<file path="src/rtl/id_stage.sv">
// id_stage: single-entry IF/ID register decoding a MIPS subset into execute-stage control.
module id_stage #(
  parameter int              XLEN     = 32,
  parameter logic [XLEN-1:0] RESET_PC = '0
) (
  input  logic            clk,
  input  logic            rst,
  input  logic            if_valid,
  output logic            if_ready,
  input  logic [XLEN-1:0] if_pc,
  input  logic [31:0]     if_inst,
  input  logic            flush,
  output logic            id_valid,
  input  logic            id_ready,
  output logic [XLEN-1:0] id_pc,
  output logic [4:0]      id_rs,
  output logic [4:0]      id_rt,
  output logic [4:0]      id_dest,
  output logic [XLEN-1:0] id_imm,
  output logic [XLEN-1:0] id_target,
  output logic [3:0]      id_alu_op,
  output logic            id_alu_src,
  output logic            id_reg_write,
  output logic            id_mem_read,
  output logic            id_mem_write,
  output logic            id_mem_to_reg,
  output logic [1:0]      id_branch,
  output logic            id_illegal
);
  typedef struct packed {
    logic [XLEN-1:0] pc;
    logic [XLEN-1:0] imm;
    logic [XLEN-1:0] target;
    logic [4:0]      rs;
    logic [4:0]      rt;
    logic [4:0]      dest;
    logic [3:0]      alu_op;
    logic            alu_src;
    logic            reg_write;
    logic            mem_read;
    logic            mem_write;
    logic            mem_to_reg;
    logic [1:0]      branch;
    logic            illegal;
  } bundle_t;
  bundle_t q, d, idle;
  logic load, wr;
  logic [5:0] op, fn;
  logic [XLEN-1:0] pc4, sext, zext;
  assign op       = if_inst[31:26];
  assign fn       = if_inst[5:0];
  assign pc4      = if_pc + XLEN'(4);
  assign sext     = {{(XLEN-16){if_inst[15]}}, if_inst[15:0]};
  assign zext     = {{(XLEN-16){1'b0}}, if_inst[15:0]};
  assign if_ready = !id_valid || id_ready;
  assign load     = if_valid && if_ready && !flush;
  always_comb begin
    idle        = '0;
    idle.pc     = RESET_PC;
    idle.alu_op = 4'hf;
  end
  always_comb begin
    d        = '0;
    wr       = 1'b0;
    d.pc     = if_pc;
    d.rs     = if_inst[25:21];
    d.rt     = if_inst[20:16];
    d.imm    = sext;
    d.target = pc4;
    d.alu_op = 4'hf;
    case (op)
      6'h00: begin
        d.dest   = if_inst[15:11];
        d.imm    = {{(XLEN-5){1'b0}}, if_inst[10:6]};
        wr       = 1'b1;
        d.alu_op = fn == 6'h20 ? 4'd0 :
                   fn == 6'h22 ? 4'd1 :
                   fn == 6'h24 ? 4'd2 :
                   fn == 6'h25 ? 4'd3 :
                   fn == 6'h2a ? 4'd4 :
                   fn == 6'h00 ? 4'd5 : 4'hf;
        d.illegal = d.alu_op == 4'hf;
      end
      6'h08, 6'h0c, 6'h0d: begin
        d.alu_op  = op == 6'h08 ? 4'd0 : op == 6'h0c ? 4'd2 : 4'd3;
        d.imm     = op == 6'h08 ? sext : zext;
        d.alu_src = 1'b1;
        d.dest    = if_inst[20:16];
        wr        = 1'b1;
      end
      6'h23: begin
        d.alu_op     = 4'd0;
        d.alu_src    = 1'b1;
        d.mem_read   = 1'b1;
        d.mem_to_reg = 1'b1;
        d.dest       = if_inst[20:16];
        wr           = 1'b1;
      end
      6'h2b: begin
        d.alu_op    = 4'd0;
        d.alu_src   = 1'b1;
        d.mem_write = 1'b1;
      end
      6'h04, 6'h05: begin
        d.alu_op = 4'd1;
        d.branch = op == 6'h04 ? 2'd1 : 2'd2;
        d.target = pc4 + {sext[XLEN-3:0], 2'b00};
      end
      6'h02: begin
        d.branch = 2'd3;
        d.target = {pc4[XLEN-1:28], if_inst[25:0], 2'b00};
      end
      default: d.illegal = 1'b1;
    endcase
    // writes to r0 are architecturally dropped, which makes 0x00000000 a NOP
    d.reg_write = wr && d.dest != 5'd0 && !d.illegal;
    if (d.illegal) begin
      d.alu_op     = 4'hf;
      d.alu_src    = 1'b0;
      d.dest       = 5'd0;
      d.mem_read   = 1'b0;
      d.mem_write  = 1'b0;
      d.mem_to_reg = 1'b0;
      d.branch     = 2'd0;
    end
  end
  // an empty register always holds the idle bundle so control bits read 0 while invalid
  always_ff @(posedge clk) begin
    if (rst) begin
      id_valid <= 1'b0;
      q        <= idle;
    end else if (load) begin
      id_valid <= 1'b1;
      q        <= d;
    end else if (flush || id_ready || !id_valid) begin
      id_valid <= 1'b0;
      q        <= idle;
    end
  end
  assign id_pc         = q.pc;
  assign id_rs         = q.rs;
  assign id_rt         = q.rt;
  assign id_dest       = q.dest;
  assign id_imm        = q.imm;
  assign id_target     = q.target;
  assign id_alu_op     = q.alu_op;
  assign id_alu_src    = q.alu_src;
  assign id_reg_write  = q.reg_write;
  assign id_mem_read   = q.mem_read;
  assign id_mem_write  = q.mem_write;
  assign id_mem_to_reg = q.mem_to_reg;
  assign id_branch     = q.branch;
  assign id_illegal    = q.illegal;
endmodule

</file>
<file path="config.mk">
export PLATFORM = asap7
export DESIGN_NAME = id_stage
export DESIGN_NICKNAME = d
export VERILOG_FILES = /design/src/rtl/id_stage.sv
export SDC_FILE = /design/constraint.sdc
export NUM_CORES = 1
export LEC_CHECK = 0
export ABC_AREA = 0
export BUFFER_PORTS_ARGS = -buffer_cell BUFx2_ASAP7_75t_R
export CAP_MARGIN = 20
export CORE_UTILIZATION = 45
export CORNER = TC
export CTS_CLUSTER_SIZE = 30
export DETAILED_ROUTE_END_ITERATION = 12
export PLACE_DENSITY = 0.72
export SETUP_SLACK_MARGIN = 2.0
export SLEW_MARGIN = 20
export SYNTH_ARGS = -nofsm -noshare
export SYNTH_HDL_FRONTEND = slang
export SYNTH_SLANG_ARGS = --single-unit
</file>
<file path="constraint.sdc">
# times in ps, capacitances in fF
create_clock -name clk -period 1378 [get_ports clk]
set_input_delay 137.8 -clock clk [delete_from_list [all_inputs] [get_ports clk]]
set_output_delay 137.8 -clock clk [all_outputs]
set_load 0.5 [all_outputs]
</file>
<file path="asap7_excerpts/config.mk">
# Some lines of asap7/config.mk
# The design's config.mk overrides what is set with ?=.
export DONT_USE_CELLS          = *x1p*_ASAP7* *xp*_ASAP7*
export DONT_USE_CELLS          += SDF* ICG*
export PLACE_DENSITY ?= 0.60
export MIN_ROUTING_LAYER       ?= M2
export MIN_CLK_ROUTING_LAYER   ?= M4
export MAX_ROUTING_LAYER       ?= M7
</file>
<file path="asap7_excerpts/tech.lef">
# Some lines of asap7/lef/asap7_tech_1x_201209.lef
LAYER M1
  TYPE ROUTING ;
  DIRECTION VERTICAL ;
  PITCH 0.036 ;
  WIDTH 0.018 ;
END M1
LAYER M2
  TYPE ROUTING ;
  DIRECTION HORIZONTAL ;
  WIDTH 0.018 ;
  PITCH 0.045 0.036 ;
END M2
LAYER M3
  TYPE ROUTING ;
  DIRECTION VERTICAL ;
  PITCH 0.036 ;
  WIDTH 0.018 ;
END M3
LAYER M4
  TYPE ROUTING ;
  DIRECTION HORIZONTAL ;
  PITCH 0.048 ;
  WIDTH 0.024 ;
END M4
LAYER M5
  TYPE ROUTING ;
  DIRECTION VERTICAL ;
  PITCH 0.048 ;
  WIDTH 0.024 ;
END M5
LAYER M6
  TYPE ROUTING ;
  DIRECTION HORIZONTAL ;
  PITCH 0.064 ;
  WIDTH 0.032 ;
END M6
LAYER M7
  TYPE ROUTING ;
  DIRECTION VERTICAL ;
  PITCH 0.064 ;
  WIDTH 0.032 ;
  TYPE ROUTING ;
  DIRECTION VERTICAL ;
END M7
# Some lines of asap7/lef/asap7sc7p5t_28_R_1x_220121a.lef
SITE asap7sc7p5t
  CLASS CORE ;
  SIZE 0.054 BY 0.270 ;
END asap7sc7p5t
</file>
<file path="asap7_excerpts/setRC.tcl">
# Some lines of asap7/setRC.tcl
# kohm/um and fF/um, for estimates until the routed wires are extracted.
set_layer_rc -layer M2 -resistance 4.62311E-02 -capacitance 1.84542E-01
set_layer_rc -layer M3 -resistance 3.63251E-02 -capacitance 1.53955E-01
set_layer_rc -layer M4 -resistance 2.03083E-02 -capacitance 1.89434E-01
set_layer_rc -layer M5 -resistance 1.93005E-02 -capacitance 1.71593E-01
set_layer_rc -layer M6 -resistance 1.18619E-02 -capacitance 1.76146E-01
set_layer_rc -layer M7 -resistance 1.25311E-02 -capacitance 1.47030E-01
set_wire_rc -signal -resistance 3.23151E-02 -capacitance 1.73323E-01
set_wire_rc -clock -resistance 5.13971E-02 -capacitance 1.44549E-01
</file>
<file path="asap7_excerpts/cells.lib">
/* An excerpt, not the whole library; the values are those that the flow read. It holds, for a
   selection of cell families, the type with the most total area after synthesis of the first run.
   It also covers part of the worst setup path after layout of the first run. Delay tables are given
   for some arcs of that path. Of an arc's conditions, only those that set its delay on the path are
   kept. All files have the units and conditions of the first. Everything else is left out. */
/* asap7/lib/NLDM/asap7sc7p5t_AO_RVT_TT_nldm_211120.lib.gz */
library (asap7sc7p5t_AO_RVT_TT_nldm_211120) {
  delay_model : table_lookup;
  capacitive_load_unit (1,ff);
  leakage_power_unit : "1pW";
  time_unit : "1ps";
  voltage_unit : "1V";
  nom_temperature : 25;
  nom_voltage : 0.7;
  operating_conditions (PVT_0P7V_25C) {
    process : 1;
    temperature : 25;
    voltage : 0.7;
  }
  lu_table_template (delay_template_7x7_x1) {
    variable_1 : input_net_transition;
    variable_2 : total_output_net_capacitance;
  }
  cell (AO32x1_ASAP7_75t_R) {
    area : 0.11664;
    leakage_power () {
      value : 118.948;
    }
    pin (Y) {
      direction : output;
      function : "(A1 * A2 * A3) + (B1 * B2)";
      timing () {
        related_pin : "B2";
        timing_sense : positive_unate;
        timing_type : combinational;
        when : "(A1 * A2 * !A3 * B1)";
        cell_fall (delay_template_7x7_x1) {
          index_1 ("5, 10, 20, 40, 80, 160, 320");
          index_2 ("0.72, 1.44, 2.88, 5.76, 11.52, 23.04, 46.08");
          values ( \
            "28.6414, 32.1138, 37.8189, 47.9293, 66.9643, 104.47, 179.219", \
            "30.1156, 33.5554, 39.3002, 49.4119, 68.4607, 105.965, 180.709", \
            "33.2229, 36.674, 42.4203, 52.5362, 71.5916, 109.096, 183.842", \
            "39.9461, 43.3726, 49.0534, 59.1734, 78.2181, 115.872, 190.66", \
            "50.4957, 54.0789, 59.9795, 70.2046, 89.2838, 126.811, 201.546", \
            "65.193, 69.0687, 75.1756, 85.5626, 104.737, 142.461, 217.266", \
            "85.2329, 89.6443, 96.2307, 106.996, 126.301, 163.885, 239.143" \
          );
        }
      }
    }
    pin (A1) {
      direction : input;
      capacitance : 0.502399;
    }
    pin (A2) {
      direction : input;
      capacitance : 0.416872;
    }
    pin (A3) {
      direction : input;
      capacitance : 0.465327;
    }
    pin (B1) {
      direction : input;
      capacitance : 0.443051;
    }
    pin (B2) {
      direction : input;
      capacitance : 0.401133;
    }
  }
}
/* asap7/lib/NLDM/asap7sc7p5t_INVBUF_RVT_TT_nldm_220122.lib.gz */
library (asap7sc7p5t_INVBUF_RVT_TT_nldm_211120) {
  lu_table_template (delay_template_7x7_x1) {
    variable_1 : input_net_transition;
    variable_2 : total_output_net_capacitance;
  }
  cell (BUFx2_ASAP7_75t_R) {
    area : 0.0729;
    pin (Y) {
      direction : output;
      function : "A";
      timing () {
        related_pin : "A";
        timing_sense : positive_unate;
        timing_type : combinational;
        cell_rise (delay_template_7x7_x1) {
          index_1 ("5, 10, 20, 40, 80, 160, 320");
          index_2 ("1.44, 2.88, 5.76, 11.52, 23.04, 46.08, 92.16");
          values ( \
            "17.1391, 20.4947, 26.5415, 38.1179, 60.9729, 106.576, 197.685", \
            "18.9382, 22.2233, 28.3809, 39.8884, 62.7182, 108.327, 199.436", \
            "22.2077, 25.515, 31.5351, 43.0399, 65.9169, 111.526, 202.637", \
            "27.6291, 31.04, 37.1229, 48.6769, 71.4952, 117.088, 208.215", \
            "34.9755, 38.488, 44.615, 56.2311, 79.1033, 124.755, 215.846", \
            "44.65, 48.4698, 54.6971, 66.3408, 89.2373, 135.164, 226.117", \
            "56.8816, 61.3067, 67.9985, 79.7046, 102.412, 148.057, 239.265" \
          );
        }
      }
    }
    pin (A) {
      direction : input;
      capacitance : 0.534279;
    }
  }
}
/* asap7/lib/NLDM/asap7sc7p5t_SEQ_RVT_TT_nldm_220123.lib */
library (asap7sc7p5t_SEQ_RVT_TT_nldm_220123) {
  cell (DFFHQNx1_ASAP7_75t_R) {
    area : 0.2916;
    leakage_power () {
      value : 229.737;
    }
    pin (QN) {
      direction : output;
      function : "IQN";
    }
    pin (CLK) {
      direction : input;
      capacitance : 0.474736;
    }
    pin (D) {
      direction : input;
      capacitance : 0.558822;
    }
    ff (IQN,IQNN) {
      clocked_on : "CLK";
      next_state : "!D";
    }
  }
}
/* asap7/lib/NLDM/asap7sc7p5t_SIMPLE_RVT_TT_nldm_211120.lib.gz */
library (asap7sc7p5t_SIMPLE_RVT_TT_nldm_211120) {
  cell (AND2x2_ASAP7_75t_R) {
    area : 0.08748;
    leakage_power () {
      value : 149.786;
    }
    pin (Y) {
      direction : output;
      function : "(A * B)";
    }
    pin (A) {
      direction : input;
      capacitance : 0.483326;
    }
    pin (B) {
      direction : input;
      capacitance : 0.526322;
    }
  }
}
</file>
---- Yosys cells after proc, flatten, opt, wreduce, memory -nomap -nowiden ----
Cells that the tools add are included.
cells by class
  $mul .................................... 0
  shift operators ......................... 0
  $lt $le $gt $ge ......................... 0
  mux-type cells .......................... 26
  equal/unequal tests ..................... 14
  divide/modulo/power cells ............... 0
  reduce and logical (&&, ||, !) cells .... 21
  add/subtract/negate cells ............... 2
  bitwise gates (word level) .............. 0
operators by type and width
  cell                                           count
  two-way mux 123 bit                            2
  case mux 32 bit (2 select lines)               2
  == test 6 bit, second input constant           7
  adder 32 x 3 -> 32 bit, second input constant  1
  adder 32 bit                                   1
  two-way mux 32 bit                             1
  two-way mux 4 bit                              6
  == test 6 x 4 -> 1 bit, second input constant  3
  case mux 4 bit (4 select lines)                1
  == test 6 x 3 -> 1 bit, second input constant  2
  logical NOT 6 bit                              2
  two-way mux 10 bit                             1
  case mux 5 bit (2 select lines)                1
  OR reduction 5 bit                             2
  OR reduction 8 bit                             1
  two-way mux 1 bit                              7
  == test 6 x 2 -> 1 bit, second input constant  1
  two-way mux 5 bit                              1
  nonzero test 5 bit                             1
  == test 4 bit, second input constant           1
  logical AND 1 bit                              4
  two-way mux 2 bit                              2
  case mux 2 bit (2 select lines)                1
  OR reduction 2 bit                             2
  6 further kinds                                10
word-level totals
  memory bits (writable) .................. 0
  bits in latches ......................... 0
  output and inout bits ................... 125
  bits in registers ....................... 124
  memory bits (read-only) ................. 0
  logic and storage cells ................. 78
  memories ................................ 0

---- Logic depth before layout (Yosys ltp) ----
Gate-level depths: netlist of the first run.
  depth after elaboration ................. 12
  gate-level depth with buffers ........... 16

---- Worst setup path before layout of the first run ----
Ideal clock, no wire load.
  kind .................................... in2reg
  from .................................... in if_pc[3]
  to ...................................... reg q, in the netlist id_target[31]
  slack ................................... 809.3 ps
  buffers on the path ..................... 2
  stages on the path ...................... 13
  required time ........................... 1,371.2 ps
  setup time .............................. 6.8 ps
  data arrival time ....................... 562.0 ps
  path through ............................ BUFx6f > AND5x2 > AND4x1 > BUFx6f > AND5x2 > AND4x2 > AND2x4 > XNOR2x1 > XNOR2x2 > AND3x1 > AO32x1 > OR4x1 > OA211x2
on the way
  word-level cells in the longest chain between the ends .. 4
RTL lines
  what                                RTL line  text
  start: declaration                  10        input logic [XLEN-1:0] if_pc,
  adder 32 x 3 -> 32 bit *            52        assign pc4 = if_pc + XLEN'(4);
  adder 32 bit                        107       d.target = pc4 + {sext[XLEN-3:0], 2'b00};
  case mux 32 bit (2 select lines) *  71        case (op)
  two-way mux 123 bit *               132       end else if (load) begin
  end signal: assignment              131       q <= idle;
  end signal: assignment              137       q <= idle;
  end: declaration                    46        bundle_t q, d, idle;
Every way passes the cells marked *; elsewhere a longest branch is shown, timed or not.
A chain may end at the register's enable or synchronous reset.

---- Final worst setup path of the first run ----
  from .................................... in if_pc[2]
  to ...................................... reg q, in the netlist id_target[31]
Same word-level chain as after synthesis.

---- The excerpt's cells in the synthesized netlist of the first run ----
cells by type
  cell              count  area of all instances (sq um)
  DFFHQNx1          108    31.493
  AO32x1            88     10.264
  AND2x2            96     8.398
  BUFx2             89     6.488
  other types (48)  696    70.013
  total             1,077  126.656

---- Cell delays on the worst setup path of the routed design of the first run ----
Extracted parasitics: loads include the wires, and delays are computed at the effective capacitance, not at the whole load.
start of the path
  kind .................................... in2reg
  arrival at the input port ............... 137.8 ps
arcs
  cell     arc      edges         wire delay to the input (ps)  input transition (ps)  fanout  output load (fF)  arc delay (ps)
  BUFx2    A -> Y   rise -> rise  0.0                           0.1                    12      9.61              31.8
  AND5x2   E -> Y   rise -> rise  1.3                           48.6                   27      22.72             90.1
  AND4x1   A -> Y   rise -> rise  6.5                           116.0                  7       7.11              76.4
  AND5x2   D -> Y   rise -> rise  1.0                           72.8                   7       5.19              59.4
  AND4x2   D -> Y   rise -> rise  0.2                           33.7                   3       2.80              44.7
  AND2x4   B -> Y   rise -> rise  0.2                           23.4                   1       1.53              22.5
  XNOR2x1  B -> Y   rise -> rise  0.1                           8.9                    2       2.13              24.0
  XNOR2x2  B -> Y   rise -> fall  0.2                           26.7                   4       2.46              42.0
  AND3x1   A -> Y   fall -> fall  0.2                           17.8                   1       0.49              17.4
  AO32x1   B2 -> Y  fall -> fall  0.0                           7.1                    1       0.73              29.3
  OR4x1    D -> Y   fall -> fall  0.1                           11.8                   1       0.51              36.9
  OA211x2  B -> Y   fall -> fall  0.0                           12.7                   1       0.65              35.5
at the end point
  data arrival time ....................... 657.6 ps
  required time ........................... 1,444.1 ps
  slack ................................... 786.5 ps

==> results of run 1 <==
-- stage by stage --
stage / total power [W] / area (sq um) / utilization [%]
CTS: 0.000219 / 139 / 50.4
detailed placement: 0.000163 / 136 / 49.5
global route: 0.000225 / 139 / 50.4
global placement: 0.000162 / 136 / 49.5
floorplan: 0.000152 / 127 / -
finish: 0.000219 / 139 / 50.4
-- final cells by class --
| class | instances | area (sq um) | share of cell area (%) |
|---|---|---|---|
| multi-input cells | 699 | 79.6 | 57.3 |
| clock buffers | 12 | 1.63 | 1.18 |
| clock inverters | 4 | 0.831 | 0.598 |
| inverters | 166 | 7.29 | 5.25 |
| flip-flops and latches | 108 | 31.5 | 22.7 |
| well taps | 122 | 3.56 | 2.56 |
| repair buffers | 198 | 14.5 | 10.4 |
-- critical path: cells and delay by family --
family / cells / cell delay, ps
AO/OA/AOI/OAI: 2 / 65
buffers and inverters: 1 / 32
XOR/XNOR: 2 / 66
AND/OR/NAND/NOR: 7 / 347
-- registers in the layout, indices dropped and copies added, names as in the netlist, 2 cells and up --
name	flops
id_alu_op	4
id_branch	2
id_dest	5
id_imm	17
id_pc	32
id_rs	5
id_rt	5
id_target	32
-- synthesized netlist by cell type, drive strengths merged, types with 8 or more instances --
library cell | number | area share, %
XOR2 | 25 | 3.2
INV | 166 | 5.7
NOR2 | 58 | 4.0
AO221 | 15 | 1.7
DFFHQN | 108 | 25
AO32 | 89 | 8.2
AND5 | 11 | 1.7
AND3 | 36 | 2.5
OA33 | 10 | 1.2
AOI22 | 14 | 1.6
AND4 | 22 | 1.9
OR3 | 27 | 1.9
AOI211 | 11 | 1.5
NAND3 | 9 | 1.1
AO21 | 68 | 4.7
OA211 | 16 | 1.5
AND2 | 98 | 6.9
OR2 | 13 | 0.92
BUF | 104 | 6.6
NAND2 | 32 | 2.2
OA21 | 35 | 2.8
AOI21 | 8 | 0.74
OR4 | 11 | 0.89
XNOR2 | 50 | 6.4
-- cell usage in the layout (no fill, tap or decap), drive strengths merged, types with 13 or more instances in the layout --
cell | netlist | routed
AOI22 | 14 | 14
AND4 | 22 | 22
OA211 | 16 | 16
DFFHQN | 108 | 108
AO21 | 68 | 68
BUF | 104 | 210
AND2 | 98 | 98
OR3 | 27 | 27
INV | 166 | 168
AND3 | 36 | 36
XOR2 | 25 | 25
XNOR2 | 50 | 50
NOR2 | 58 | 58
AO32 | 89 | 89
AO221 | 15 | 15
NAND2 | 32 | 32
OA21 | 35 | 35
OR2 | 13 | 13
-- cell families after synthesis --
logic type | Yosys count | share of synthesized area [%]
simple gates | 325 | 24.8
compound gates | 292 | 27.6
buf+inv | 270 | 12.3
flops | 108 | 24.9
xor+xnor | 75 | 9.55
fa+ha+maj | 7 | 0.840
-- metal layers --
layer  vias up  wire [um]  global-route usage [%]
M7           -          0                       0
M6           0          0                       0
M5           0        108                    2.74
M4         103        503                    3.95
M3         806       1380                    19.3
M2        5680       1290                    28.3
M1        3950          -                       -
-- report_power, final --
group | leakage, nW | internal, W | switching, W
clock network | 2.68 | 0.0000248 | 0.0000349
registers | 23.8 | 0.0000948 | 0.000000922
logic | 92.2 | 0.0000303 | 0.0000330
total | 119 | 0.000150 | 0.0000688
-- path summary, 6_finish.rpt --
kind	start	to	slack, ps
max	if_pc[2]	id_target[31]	787
min	id_imm[7]	id_imm[7]	65
max reg2reg	id_valid	id_target[30]	912
min reg2reg	id_imm[7]	id_imm[7]	65
==> metrics.txt, run 1 <==
status finished clean; fmax roughly 1700 MHz; post-CTS sizing 0; CP required between 1000 and 1500 ps; layout cell share with drive strength beyond 1 42.0%; Min-Delay Path Class register to register; Nets between 1,000 and 1,500; sequential fraction of the synthesis area about a quarter; Die ar. 353 sq um; Maximum Capacitance Violations 0; remaining global-route overflow 0; gpl congestion between 0.5 and 0.6; top_reg_cell synth DFFHQNx1; WS Path Type input port to register; Site Rows 61; fin crit period 591 ps; Clk Latency, worst-skew pair 70 ps; initial DRC count between 200 and 300; CTS buffer count 9; Filler Cell Count ~1,500; Worst Skew 5.42 ps; Core Region 276 sq um; largest net degree at the start of global routing between 70 and 80; Worst Setup Start Kind input port; Synth Net Count 1,148; Crit path largest cell delay 90 ps; Cell Count, Final, Fillers Out roughly 1,300; #FFs+latches synth about 110; routed len/inst approximately 2.5 um; Vias/cell 8.05; DR vias roughly 11,000; data arrival time of the worst path about 660 ps; area grow syn2layout 9.67%; CTS max path bufs 2; Syn. warnings 1; Port-buffer cells between 150 and 200; Worst setup EP type register; ant diodes 0; first-pass GRT wire length 4900 um; RSZ-0062 raised after global routing no; Worst Max-Slew Pin Slew around 230 ps; synthesized instance count 1,077; Final Hold Fails 0; CTS root buf BUFx4; total wire length between 3000 and 4000 um; Tcrit/Tclk final between 40% and 50%; Die W about 19 um; number of cells on the worst hold path 3; syn avg cell area about 0.12 sq um; DRC 0; worst-path cell chain BUFx2, AND5x2, AND4x1, AND5x2, AND4x2, AND2x4, XNOR2x1, XNOR2x2, AND3x1, AO32x1, OR4x1, OA211x2; DP Wirelength approximately 2400 um; final worst slack between 700 and 800 ps; Hold-fix buffers, CTS 0; Final Max Tran Viols 0; io pins a little under 200; Chip Height between 15 and 20 um; Mapped Area between 100 and 150 sq um; WHS around 65 ps; CTS tree done; # setup viols final 0; peak supply drop roughly 650 uV; Worst-path clk slew approximately 35 ps; Total Routing Usage GR between 10 and 15%; placed cell count approximately 1,300; P_leak 119 nW; 1st-pass router iterations 4; Antenna Nets Post-Route 0; setup TNS 0 ps; library cells used by synthesis between 50 and 60; CP max stage cell AND5x2; CTS Sinks roughly 110; worst slack at placement roughly 700 ps; Initial Utilization between 40% and 50%; Top cell by count, worst path AND5x2; Pwr Density between 1500 and 2000 nW/um^2; R2R depth 8; vias in the first global route roughly 9,000; FFs w/ async S/R, synth 0%; relative slew slack 29.2%; CP Max Fanout 27; # H-tree levels 3; Setup Fix Bufs, Post-CTS 0
No activity file was read; power rests on OpenSTA's default activity.
==> run 2: changes to the inputs <==
--- a/config.mk
+++ b/config.mk
@@ -12,7 +12,7 @@
 export CORNER = TC
 export CTS_CLUSTER_SIZE = 30
 export DETAILED_ROUTE_END_ITERATION = 12
-export PLACE_DENSITY = 0.72
+export PLACE_DENSITY = 0.75
 export SETUP_SLACK_MARGIN = 2.0
 export SLEW_MARGIN = 20
 export SYNTH_ARGS = -nofsm -noshare
==> constraint.sdc (replaced) <==
# times in ps, capacitances in fF
create_clock -name clk -period 470 [get_ports clk]
set_input_delay 47 -clock clk [delete_from_list [all_inputs] [get_ports clk]]
set_output_delay 47 -clock clk [all_outputs]
set_load 0.5 [all_outputs]
==> metrics.txt, run 2 (synthesis gave the netlist of run 1 again) <==
status finished clean; CTS max path bufs 2; Pwr Total 0.000661 W; Total Routing Usage GR 11.2%; post-CTS sizing 0; area grow syn2layout 15.9%; WL M2 roughly 1300 um; Initial Utilization between 40% and 50%; # H-tree levels 3; Die ar. approximately 350 sq um; R2R Setup Slk approximately 130 ps; commonest cells after routing, fill and taps aside BUFx2, INVx1, DFFHQNx1; Setup Fix Bufs, Post-CTS 0; Clk Latency, worst-skew pair 72 ps; Nets 1,339; Critical Path Start if_pc[2]; Worst path depth 13; crit path capture id_target[25]; placed cell area 144 sq um; WL M3 between 1000 and 1500 um; data arrival time of the worst path approximately 470 ps; clock power share a little over a quarter; DR vias about 11,000; 1st-pass router iterations 4; Worst R2R Start id_valid; Core Region roughly 280 sq um; Psw ~0.00021 W; Maximum Capacitance Violations 0; Worst Setup Start Kind input port; final worst slack around 63 ps; remaining global-route overflow 0; Top cell by count, worst path AO32x1; sequential share of power 42.4%; Tcrit/Tclk final between 80 and 90%; Worst Max-Slew Pin Slew around 210 ps; CTS tree done; Int Pwr ~0.00045 W; Sw Share approximately 32%; Hold-fix buffers, CTS 0; R2R depth 7; first-pass GRT wire length approximately 5000 um; worst-path cell chain BUFx2, AND5x2, BUFx6f, AOI211x1, OR4x1, OR5x1, NAND3x1, AO211x2, AO32x1, AO32x1, XNOR2x2, AO21x1, OA211x2; Logic pwr share ~30%; # setup viols final 0; Vias/cell between 7 and 8; CTS Sinks approximately 110; CTS buffer count 9; layout cell share with drive strength beyond 1 between 40% and 50%; gpl congestion roughly 0.57; CTS root buf BUFx4; Chip Height between 15 and 20 um; CP max stage cell AND5x2; post-layout util between 50% and 60%; worst slack at placement -9.63 ps; vias in the first global route between 9,000 and 10,000; largest net degree at the start of global routing 71; Pwr Density approximately 4500 nW/um^2; fin crit period between 400 and 500 ps; most common cell after layout, fill and taps aside BUFx2; initial DRC count 329; relative slew slack 33.9%; routed len/inst roughly 2.4 um; M4 WL ~500 um; Site Rows between 60 and 70; Antenna Nets Post-Route 0; design area around 150 sq um; Worst-path clk slew roughly 40 ps; RSZ-0062 raised after global routing no; WS Path Type input port to register; peak supply drop around 1300 uV; CP required ~540 ps; Worst Skew between 6 and 7 ps; Min-Delay Path Class input port to register; Worst setup EP type register; Buffers & Inverters on Critical Path 2; Crit path largest cell delay ~54 ps; Die W between 15 and 20 um; setup TNS 0 ps; DRC 0; CP Max Fanout 9; fmax 2460 MHz; io pins slightly below 200; reg2reg end id_target[30]; ant diodes 0; cell family with most CP delay simple AND/OR/NAND/NOR gates; P_leak about 130 nW; Final Hold Fails 0; DP Wirelength 2530 um; Port-buffer cells ~190; total wire length roughly 3300 um; Final Max Tran Viols 0
## run 2: worst min path at each step
stage | from | slack [ps] | cells past startpoint | end
2_1_floorplan | if_inst[30] | 59 | 2 | id_alu_src
3_3_place_gp | id_imm[13] | 65 | 3 | id_imm[13]
3_5_place_dp | id_imm[1] | 66 | 2 | id_imm[1]
4_1_cts | if_inst[30] | 0.6 | 3 | id_alu_src
5_1_grt | if_inst[13] | 0.7 | 3 | id_imm[13]
6_report | if_inst[6] | 2 | 3 | id_imm[6]
## run 2: power groups by stage
stage	logic, W	clock network, W	registers (W)
detailed placement	0.000201	0	0.000293
global route	0.000212	0.000187	0.000281
global placement	0.000200	0	0.000293
finish	0.000203	0.000177	0.000281
CTS	0.000202	0.000179	0.000281
floorplan	0.000153	0	0.000292
## run 2: per-layer routing
metal  up-vias  share of wire [%]  global-route usage [%]
M7           -                  0                       0
M6           0                  0                       0
M5           0                3.4                    3.05
M4         103                 15                    4.19
M3         837                 43                    20.0
M2        5776                 38                    28.0
M1        4126                  -                       -
## run 2: worst register-to-register path, stage delays in order (launching register included)
cell      delay (ps)
DFFHQNx1          67
NOR2x1            24
INVx1             47
AND3x1            40
BUFx6f            29
AND2x2            65
AND2x2            24
AO221x1           27
## run 2: area by class of cell
class	count	area, sq um
flip-flops and latches	108	31.5
fillers	1474	129
clock buffers	10	1.36
clock inverters	6	0.933
well taps	122	3.56
multi-input cells	699	79.6
inverters	166	7.29
repair buffers	284	22.6
## run 2: per-stage QoR
stage,hold WS (ps),instances
detailed placement,65.8,1376
finish,2.00,1395
CTS,0.592,1392
floorplan,58.8,1077
global placement,65.2,1376
global route,0.721,1395
==> run 3: changes to the inputs <==
--- a/config.mk
+++ b/config.mk
@@ -8,11 +8,11 @@
 export ABC_AREA = 0
 export BUFFER_PORTS_ARGS = -buffer_cell BUFx2_ASAP7_75t_R
 export CAP_MARGIN = 20
-export CORE_UTILIZATION = 45
+export CORE_UTILIZATION = 55
 export CORNER = TC
 export CTS_CLUSTER_SIZE = 30
 export DETAILED_ROUTE_END_ITERATION = 12
-export PLACE_DENSITY = 0.75
+export PLACE_DENSITY = 0.85
 export SETUP_SLACK_MARGIN = 2.0
 export SLEW_MARGIN = 20
 export SYNTH_ARGS = -nofsm -noshare
==> constraint.sdc (replaced) <==
# times in ps, capacitances in fF
create_clock -name clk -period 450 [get_ports clk]
set_input_delay 45 -clock clk [delete_from_list [all_inputs] [get_ports clk]]
set_output_delay 45 -clock clk [all_outputs]
set_load 0.5 [all_outputs]
==> metrics.txt, run 3 (synthesis gave the netlist of run 1 again) <==
status finished clean; R2R Setup Slk approximately 85 ps; CTS max path bufs 2; reg2reg end id_pc[30]; Worst Max-Slew Pin Slew ~180 ps; 1st-pass router iterations 4; Crit path largest cell delay 57 ps; fmax 2470 MHz; Port-buffer cells between 150 and 200; Tcrit/Tclk final 90.1%; Final Hold Fails 0; routed len/inst about 2.3 um; Total Routing Usage GR around an eighth; Nets 1,370; cell family with most CP delay simple AND/OR/NAND/NOR gates; P_leak 135 nW; largest net degree at the start of global routing between 60 and 70; Vias/cell ~8; gpl congestion a little under 0.6; # setup viols final 0; Initial Utilization ~56%; most common cell after layout, fill and taps aside BUFx2; total wire length 3200 um; Top cell by count, worst path OR4x1; CTS root buf BUFx4; HP Start if_inst[12]; Worst-path clk slew 36 ps; M4 WL between 500 and 600 um; Core Region ~220 sq um; first-pass GRT wire length 4890 um; Clk Latency, worst-skew pair about 71 ps; # H-tree levels 3; Antenna Nets Post-Route 0; CTS buffer count 9; DR vias 11,026; setup TNS 0 ps; Die ar. just under 300 sq um; layout cell share with drive strength beyond 1 a little under half; Worst R2R Start id_valid; Worst Setup Start Kind input port; WL M2 around 1100 um; WL M3 ~1400 um; vias in the first global route slightly below 10,000; CTS tree done; Site Rows between 50 and 60; relative slew slack between 40 and 50%; initial DRC count between 300 and 400; Filler Cell Count roughly 1,200; RSZ-0062 raised after global routing no; Die W ~17 um; Min-Delay Path Class input port to register; Buffers & Inverters on Critical Path 2; WHS around 2.9 ps; Worst Skew slightly below 7 ps; Final Max Tran Viols 0; area grow syn2layout 17.7%; WS Path Type input port to register; CP Max Fanout 9; R2R depth 6; io pins slightly below 200; CP required between 500 and 600 ps; data arrival time of the worst path between 400 and 500 ps; remaining global-route overflow 0; Chip Height roughly 17 um; Pwr Total 0.000691 W; CP max stage cell AND5x2; Pwr Density 4640 nW/um^2; Maximum Capacitance Violations 0; worst-path cell chain BUFx2, AND5x2, BUFx6f, AOI211x1, OR4x1, OR4x1, NAND3x1, AO21x2, OA21x2, OAI21x1, AO32x1, OR4x1, OA211x2; DRC 0; DP Wirelength 2490 um; peak supply drop roughly 1900 uV; CTS Sinks approximately 110; fin crit period 405 ps; ant diodes 0; number of cells on the worst hold path 3; commonest cells after routing, fill and taps aside BUFx2, INVx1, BUFx3; post-CTS sizing 0; post-layout util roughly two thirds; Worst setup EP type register; Hold Path End id_imm[12]
==> run 3: changes by cell type in the layout (fill, tap and decap cells not counted), sizes merged <==
cell	before	now
BUF	294	326
INV	171	170
==> run 3: area by class of cell <==
cell class,count,area (sq um),share of cell area (%)
sequential,108,31.5,21.1
tap,110,3.21,2.15
timing repair buffer,315,25.3,16.9
clock inverter,5,0.816,0.548
inverter,166,7.29,4.89
multi-input combinational,699,79.6,53.4
clock buffer,11,1.43,0.958
==> run 3: worst reg2reg max path: stages, from the launching register on <==
cell and delay [ps]:
DFFHQNx1 67, NOR2x1 23, INVx1 47, AND3x1 74, BUFx6f 47, AO32x1 74
AND2x2 21
==> run 3: repair_timing <==
action                                 in CTS  in global routing
setup buffers                               0                  0
hold buffers                                0                  1
endpoints found under the hold margin       0                  1
==> run 3: through the flow <==
stage | worst slack (ps) | area (sq um) | std cells
2_1_floorplan | -11.7 | 127 | 1077
6_report | 44.5 | 149 | 1414
3_5_place_dp | -23.0 | 147 | 1397
4_1_cts | 50.1 | 149 | 1413
3_3_place_gp | -19.2 | 147 | 1397
5_1_grt | 36.9 | 149 | 1414
==> run 3: how the worst max path moves through the flow <==
stage | from | to | depth (start not counted) | slack [ps]
4_1_cts | if_pc[2] | id_target[31] | 13 | 50
3_3_place_gp | if_pc[2] | id_target[30] | 13 | -19
2_1_floorplan | if_pc[4] | id_target[31] | 13 | -12
3_5_place_dp | if_pc[2] | id_target[31] | 13 | -23
5_1_grt | if_pc[2] | id_target[23] | 17 | 37
6_report | if_pc[2] | id_target[31] | 13 | 45
==> run 3: layer usage <==
layer	part of all wire, %	GRT usage, %	vias to the layer above
M1	-	-	4185
M2	36	31.5	5702
M3	44	23.0	1020
M4	17	4.11	117
M5	3.3	3.12	2
M6	0.094	0	0
M7	0	0	-
==> run 3: power breakdown <==
group	internal (W)	leakage [nW]	total [W]	switching (W)
Sequential	0.000290	23.8	0.000293	0.00000283
Clock	0.0000693	2.65	0.000180	0.000110
Combinational	0.000113	108	0.000218	0.000105
